File: src/rtl/panxi_pc_ctrl.sv
// PANXI RV32 pipeline control: merges redirect/stall requests into jmp_en/jmp_addr/hold_flag,
// sequences post-jump flush bubbles and defers redirects across bus stalls. Debug halt: PANXI_DBG_HALT_EN.
`ifndef PANXI_DW
`define PANXI_DW 32
`endif
`ifndef HOLD_WIDTH
`define HOLD_WIDTH 3
`endif
`ifndef HOLD_NONE
`define HOLD_NONE 3'b000
`endif
`ifndef HOLD_PC
`define HOLD_PC 3'b001
`endif
`ifndef HOLD_IF
`define HOLD_IF 3'b010
`endif
`ifndef HOLD_ID
`define HOLD_ID 3'b011
`endif

module panxi_pc_ctrl #(
  parameter int unsigned FLUSH_CYCLES = 1
) (
  input  logic                   clk,
  input  logic                   rst,
  input  logic                   rst_jtag_xi,
  input  logic                   ex_jmp_en_xi,
  input  logic [`PANXI_DW-1:0]   ex_jmp_addr_xi,
  input  logic                   ex_hold_xi,
  input  logic                   int_jmp_en_xi,
  input  logic [`PANXI_DW-1:0]   int_jmp_addr_xi,
  input  logic                   bus_hold_xi,
  input  logic                   dbg_halt_req_xi,
  output logic                   jmp_en_xo,
  output logic [`PANXI_DW-1:0]   jmp_addr_xo,
  output logic [`HOLD_WIDTH-1:0] hold_flag_xo,
  output logic                   dbg_halted_xo
);

  localparam logic [2:0] LP_FLUSH = 3'(FLUSH_CYCLES);

  typedef enum logic [1:0] {
    ST_RUN   = 2'd0,
    ST_FLUSH = 2'd1
`ifdef PANXI_DBG_HALT_EN
    ,ST_HALTED = 2'd2
`endif
  } state_t;

  state_t               r_state;
  state_t               w_state_nxt;
  logic [2:0]           r_cnt;
  logic [2:0]           w_cnt_nxt;
  logic                 r_pend_vld;
  logic                 r_pend_int;
  logic [`PANXI_DW-1:0] r_pend_addr;
  logic                 w_pend_vld_nxt;
  logic                 w_pend_int_nxt;
  logic [`PANXI_DW-1:0] w_pend_addr_nxt;
  logic                 w_rst;
  logic                 w_new_vld;
  logic                 w_req_vld;
  logic                 w_tgt_int;
  logic [`PANXI_DW-1:0] w_tgt_addr;
  logic                 w_jmp;

  assign w_rst     = rst | rst_jtag_xi;
  assign w_new_vld = int_jmp_en_xi | ex_jmp_en_xi;
  assign w_req_vld = w_new_vld | r_pend_vld;

  // A fresh interrupt beats anything pending; a pending target beats a fresh execute jump.
  always_comb begin
    w_tgt_addr = ex_jmp_addr_xi;
    w_tgt_int  = 1'b0;
    if (int_jmp_en_xi) begin
      w_tgt_addr = int_jmp_addr_xi;
      w_tgt_int  = 1'b1;
    end else if (r_pend_vld) begin
      w_tgt_addr = r_pend_addr;
      w_tgt_int  = r_pend_int;
    end
  end

  always_comb begin
    w_state_nxt     = r_state;
    w_cnt_nxt       = r_cnt;
    w_pend_vld_nxt  = r_pend_vld;
    w_pend_int_nxt  = r_pend_int;
    w_pend_addr_nxt = r_pend_addr;
    w_jmp           = 1'b0;
    case (r_state)
      ST_RUN, ST_FLUSH: begin
        if (r_state == ST_FLUSH) begin
          w_cnt_nxt = r_cnt - 3'd1;
          if (r_cnt <= 3'd1) begin
            w_state_nxt = ST_RUN;
          end
        end
        if (w_req_vld) begin
          if (!bus_hold_xi) begin
            w_jmp          = 1'b1;
            w_pend_vld_nxt = 1'b0;
            w_cnt_nxt      = LP_FLUSH;
            w_state_nxt    = ST_FLUSH;
          end else begin
            w_pend_vld_nxt  = 1'b1;
            w_pend_int_nxt  = w_tgt_int;
            w_pend_addr_nxt = w_tgt_addr;
          end
        end
`ifdef PANXI_DBG_HALT_EN
        else if ((r_state == ST_RUN) && dbg_halt_req_xi && !bus_hold_xi) begin
          w_state_nxt = ST_HALTED;
        end
`endif
      end
`ifdef PANXI_DBG_HALT_EN
      ST_HALTED: begin
        // Redirects seen while halted wait in the pending register until RUN resumes.
        if (w_new_vld) begin
          w_pend_vld_nxt  = 1'b1;
          w_pend_int_nxt  = w_tgt_int;
          w_pend_addr_nxt = w_tgt_addr;
        end
        if (!dbg_halt_req_xi) begin
          w_state_nxt = ST_RUN;
        end
      end
`endif
      default: w_state_nxt = ST_RUN;
    endcase
  end

  always_ff @(posedge clk) begin
    if (w_rst) begin
      r_state     <= ST_RUN;
      r_cnt       <= 3'd0;
      r_pend_vld  <= 1'b0;
      r_pend_int  <= 1'b0;
      r_pend_addr <= '0;
    end else begin
      r_state     <= w_state_nxt;
      r_cnt       <= w_cnt_nxt;
      r_pend_vld  <= w_pend_vld_nxt;
      r_pend_int  <= w_pend_int_nxt;
      r_pend_addr <= w_pend_addr_nxt;
    end
  end

  always_comb begin
    hold_flag_xo = `HOLD_NONE;
    if (w_rst) begin
      hold_flag_xo = `HOLD_NONE;
    end else if (bus_hold_xi) begin
      hold_flag_xo = `HOLD_PC;
    end else if (r_state != ST_RUN) begin
      hold_flag_xo = `HOLD_ID;
    end else if (ex_hold_xi) begin
      hold_flag_xo = `HOLD_ID;
    end
  end

  assign jmp_en_xo   = ~w_rst & w_jmp;
  assign jmp_addr_xo = jmp_en_xo ? w_tgt_addr : '0;

`ifdef PANXI_DBG_HALT_EN
  logic r_halted;

  // Rises one cycle into HALTED, falls together with the return to RUN.
  always_ff @(posedge clk) begin
    if (w_rst) begin
      r_halted <= 1'b0;
    end else begin
      r_halted <= (r_state == ST_HALTED) && (w_state_nxt == ST_HALTED);
    end
  end

  assign dbg_halted_xo = r_halted & ~w_rst;
`else
  logic w_unused_halt_req;
  assign w_unused_halt_req = dbg_halt_req_xi;
  assign dbg_halted_xo     = 1'b0;
`endif

endmodule

File: config.mk
export PLATFORM = ihp-sg13g2
export DESIGN_NAME = panxi_pc_ctrl
export DESIGN_NICKNAME = d
export VERILOG_FILES = /design/src/rtl/panxi_pc_ctrl.sv
export SDC_FILE = /design/constraint.sdc
export NUM_CORES = 1
export LEC_CHECK = 0
export ABC_CLOCK_PERIOD_IN_PS = 1000
export BUFFER_PORTS_ARGS = -buffer_cell sg13g2_buf_2
export CAP_MARGIN = 40
export CORE_ASPECT_RATIO = 0.9
export CORE_UTILIZATION = 37
export DETAILED_ROUTE_END_ITERATION = 8
export GPL_ROUTABILITY_DRIVEN = 0
export PLACE_DENSITY = 0.64
export SYNTH_ARGS = -nofsm -noshare
export SYNTH_HDL_FRONTEND = slang
export SYNTH_SLANG_ARGS = --single-unit
File: constraint.sdc
create_clock -name clk -period 1 [get_ports clk]
set_input_delay 0.2 -clock clk [delete_from_list [all_inputs] [get_ports clk]]
set_output_delay 0.2 -clock clk [all_outputs]
set_load 0.03 [all_outputs]
* Word-level counts from Yosys, hierarchy flattened
Cells that the tools add are included.
** Cells by class
- Add/subtract/negate cells :: 1
- Order comparisons :: 1
- Equality and inequality tests :: 1
- Multiplexer cells :: 18
- Bitwise gates (word level) :: 6
- Reductions and logical operators :: 6
** Operators with widths (count)
- two-way mux 32 bit :: 3
- two-way mux 2 bit :: 8
- two-way mux 3 bit :: 3
- two-way mux 1 bit :: 4
- OR reduction 2 bit :: 2
- <= comparator 3 x 1 -> 1 bit, second input constant :: 1
- OR 1 bit :: 3
- AND reduction 3 bit :: 1
- subtractor 3 x 1 -> 3 bit, second input constant :: 1
- == test 2 x 1 -> 1 bit, second input constant :: 1
- zero test 2 bit :: 1
- NOT 1 bit :: 2
- AND reduction 2 bit :: 1
- nonzero test 2 bit :: 1
- AND 1 bit :: 1
** Word-level totals
- Bits in registers :: 38
- Input bits :: 72

* Depth between registers and ports, before layout
- Depth after elaboration :: 6
- Mapped depth :: 8
- Gate-level depth less buffers :: 4

* Least setup slack after synthesis
No wires, ideal clock.
- Kind :: reg-to-output
- Start point :: register r_pend_vld
- End point :: output jmp_addr_xo[10]
- Arrival time :: 0.918 ns
- Slack :: -0.118 ns
- Stages on the path, launching flop included :: 7
- Path buffers :: 2
- Cell sequence :: dfrbpq_1 > buf_8 > nor3_2 > nor3_2 > nand2_1 > buf_1 > nor2_1
** Between the ends
- Cells in the longest elaborated chain, start to end :: 5
- Elaborated cells on any way between the ends :: 7
** Ends and longest elaborated chain
- start: declaration :: line 55 : logic r_pend_vld;
- start signal: assignment :: line 145 : r_pend_vld <= w_pend_vld_nxt;
- OR 1 bit :: line 70 : assign w_req_vld = w_new_vld | r_pend_vld;
- two-way mux 1 bit :: line 100 : if (w_req_vld) begin
- two-way mux 1 bit :: line 92 : case (r_state)
- AND 1 bit :: line 164 : assign jmp_en_xo = ~w_rst & w_jmp;
- two-way mux 32 bit (*) :: line 165 : assign jmp_addr_xo = jmp_en_xo ? w_tgt_addr : '0;
- end: declaration :: line 36 : output logic [`PANXI_DW-1:0] jmp_addr_xo,
Mark *: on every way between the ends. The rest lies on a longest branch, timed or not.

* Worst setup path after layout
- Start point :: register r_pend_vld
- End point :: output jmp_addr_xo[19]
Same word-level chain as after synthesis.

==> flow_summary.ini <==
[global_route]
grt_pass1_wl_mm = 18.7
grt_pass1_vias = 2955
grt_max_degree = 9
antenna_found_initial = 0
overflow = 0
grtUsageTotal = 0.0771

[detailed_routing]
metal2Wirelength_mm = 6.93
drc = 0
dr.pass1.iters = 4
drtIter0Drc = 135
routed_wl_mm = 12.1
wl_per_cell_um = 22.1
antenna_left = 0
wl_metal3_mm = 4.89
viasPerCell = 5.04
num_vias = 2759
wl_metal4_um = 242

[setup_path]
crit_arrival_ns = 1.13
crit_slowest_cell = dfrbpq_2
r2r_start = r_pend_vld$_SDFFE_PP0P_
cp.required_ns = 0.80
reg2reg_to = r_pend_addr[31]$_SDFFE_PP0P_
rr_worst_depth = 9
cp_slowest_stage_delay_ns = 0.22
path_cells = buf_8 -> buf_16 -> mux2_1 -> o21ai_1 -> nor2_2 -> buf_8
crit_path_start = r_pend_vld$_SDFFE_PP0P_
critPathLaunchType = register
worstSetupPathType = register to primary output
end_kind = primary output
cp_max_fo = 8
crit_top_cell = buf_8
rrSetupSlack_ns = -0.17

[timing]
hold_viol_final = 0
fmaxAchievable_mhz = 752
clock_skew_ns = 0.00707
final-max-slew-violation-count = 0
slew_headroom = 0.933
tightestPinTransition_ns = 0.167
period_needed_ns = 1.33
rsz0062_at_grt = true
drv_fanout = 0
finalCritPeriodShare = 1.33
timing.hold.ws_ns = 0.298
setup_viol = 67
setup_slack_ns = -0.329

[yosys]
synth-xor-area-share = 0.00648
ys_ff_latch = 38
yosys.area_share.simple = 0.219
syn-cell-area_um2 = 4480
synth_cell_type_count = 22
synth_comb_area_leader = simple AND/OR/NAND/NOR gates
yosys_warnings = 1
synth_mux_area_frac = 0.130
synth-seq-area-share = 0.415
avgSynthCellArea_um2 = 15.6
synthCells = 287
synth_compound_area_frac = 0.142

[floorplan]
start_util = 0.380
pin_count = 109
core_um2 = 11800
num_rows = 27
die-height_um = 139
die-area_um2 = 21100
nWellTaps = 0
dieWidth_um = 151

[power]
power_switching_uw = 671
combPwrFrac = 0.211
ir_worst_vdd_v = 0.0142
power.density_nw_per_um2 = 433
seq_power_share = 0.595
swShare = 0.189
total_power_uw = 3550
clock_power_share = 0.194
leakage_uw = 0.315
internal_power_uw = 2870

[cts]
clkTransAtPathRegs_ns = 0.04
cts_made_buffers = 9
tritoncts = built
clockBufferDepth = 2
clock_latency_ns = 0.22
root_buffer = buf_4
clock_sinks = 38
h-tree-depth = 3

[hold_path]
hold_start = r_pend_addr[13]$_SDFFE_PP0P_
whs_endpoint = r_pend_addr[13]$_SDFFE_PP0P_
hold_path_class = register to register
hold_depth = 2

[status]
status = complete, but fails checks
violations = setup timing

[final_layout]
layout_commonest_cell = buf_2
nets = 619
syn_to_final_growth_pct = 82.6
final_cells = 547
layout-drive-gt1-share = 0.382
finish.utilization = 0.694
most-common-layout-cells = 84 x buf_2, 78 x buf_1, 66 x o21ai_1
diodes = 0

[place]
port_buffers = 105
place_hpwl_mm = 9.00
dp_cells = 500

[job]
maxCapViolations = 0
power groups by stage:
stage / clock, µW / combinational, µW / sequential [µW]
final: 687 / 749 / 2110
after global routing: 770 / 810 / 2110
after CTS: 699 / 694 / 2110
after detailed placement: 0 / 573 / 2130
after global placement: 0 / 565 / 2130
after floorplan: 0 / 296 / 2130
worst max path at each step:
stage / endpoint / slack, ns
after floorplan: jmp_addr_xo[10] / -0.01
after detailed placement: jmp_addr_xo[2] / -0.13
final: jmp_addr_xo[19] / -0.33
after global placement: jmp_addr_xo[10] / -0.12
after CTS: jmp_addr_xo[12] / -0.31
after global routing: jmp_addr_xo[16] / -0.40
Yosys cell counts (all sizes together):
cell type,count,area (µm²)
nor2b,2,18.1
tiehi,1,7.26
tielo,1,7.26
a21oi,4,36.3
o21ai,66,599
mux2,32,581
nor2,33,240
inv,2,10.9
or2,2,18.1
or3,2,25.4
nand2b,33,299
buf,28,368
nor3,7,78.0
xnor2,2,29.0
nand2,2,14.5
nand3,32,290
dfrbpq,38,1860
what timing repair did:
item / in CTS / in global routing
hold buffers: 0 / 0
pin swaps: 40 / 65
gates cloned: 0 / 0
setup endpoints to repair: 64 / 69
gates resized for setup: 74 / 51
setup buffers: 74 / 74
flip-flops by register name (all words and copies together), names as in the netlist:
register,flops
r_state,2
r_pend_vld,1
r_pend_addr,32
r_cnt,3
per-layer routing:
layer | global-route usage | up-vias | part of all wire
Metal4 | 0 | 0 | 0.020
Metal2 | 0.198 | 1210 | 0.57
Metal1 | - | 1499 | -
Metal3 | 0.118 | 50 | 0.41
Metal5 | 0 | - | 0
stage by stage:
step	instance area (µm²)	setup slack, ns	TNS [ns]
2_1_floorplan	4920	-0.0124	-0.318
3_3_place_gp	6680	-0.119	-3.95
3_5_place_dp	6680	-0.125	-4.40
4_1_cts	7840	-0.307	-12.87
5_1_grt	8190	-0.398	-16.57
6_report	8190	-0.329	-11.33
cell families after synthesis:
kind of cell,after synthesis
AND/OR/NAND/NOR,113
AO/OA/AOI/OAI,70
flip-flops,38
multiplexers,32
buffers and inverters,30
XOR/XNOR,2
other,2
worst max-delay path, delay by kind of cell, from the launching register on:
kind	cells	cell delay (ns)
AOI/OAI and AO/OA	1	0.15
buffers and inverters	3	0.28
and+or+nand+nor	1	0.09
DFF	1	0.22
muxes	1	0.16
layout make-up:
type                    count  area [µm²]
clock buffers               9         131
clock inverters             2        10.9
fillers                   564        3620
inverters                   2        23.6
multi-input cells         217        2370
flip-flops and latches     38        1860
tie cells                  41         298
repair buffers            238        3490
(Power assumes the default switching activity.)
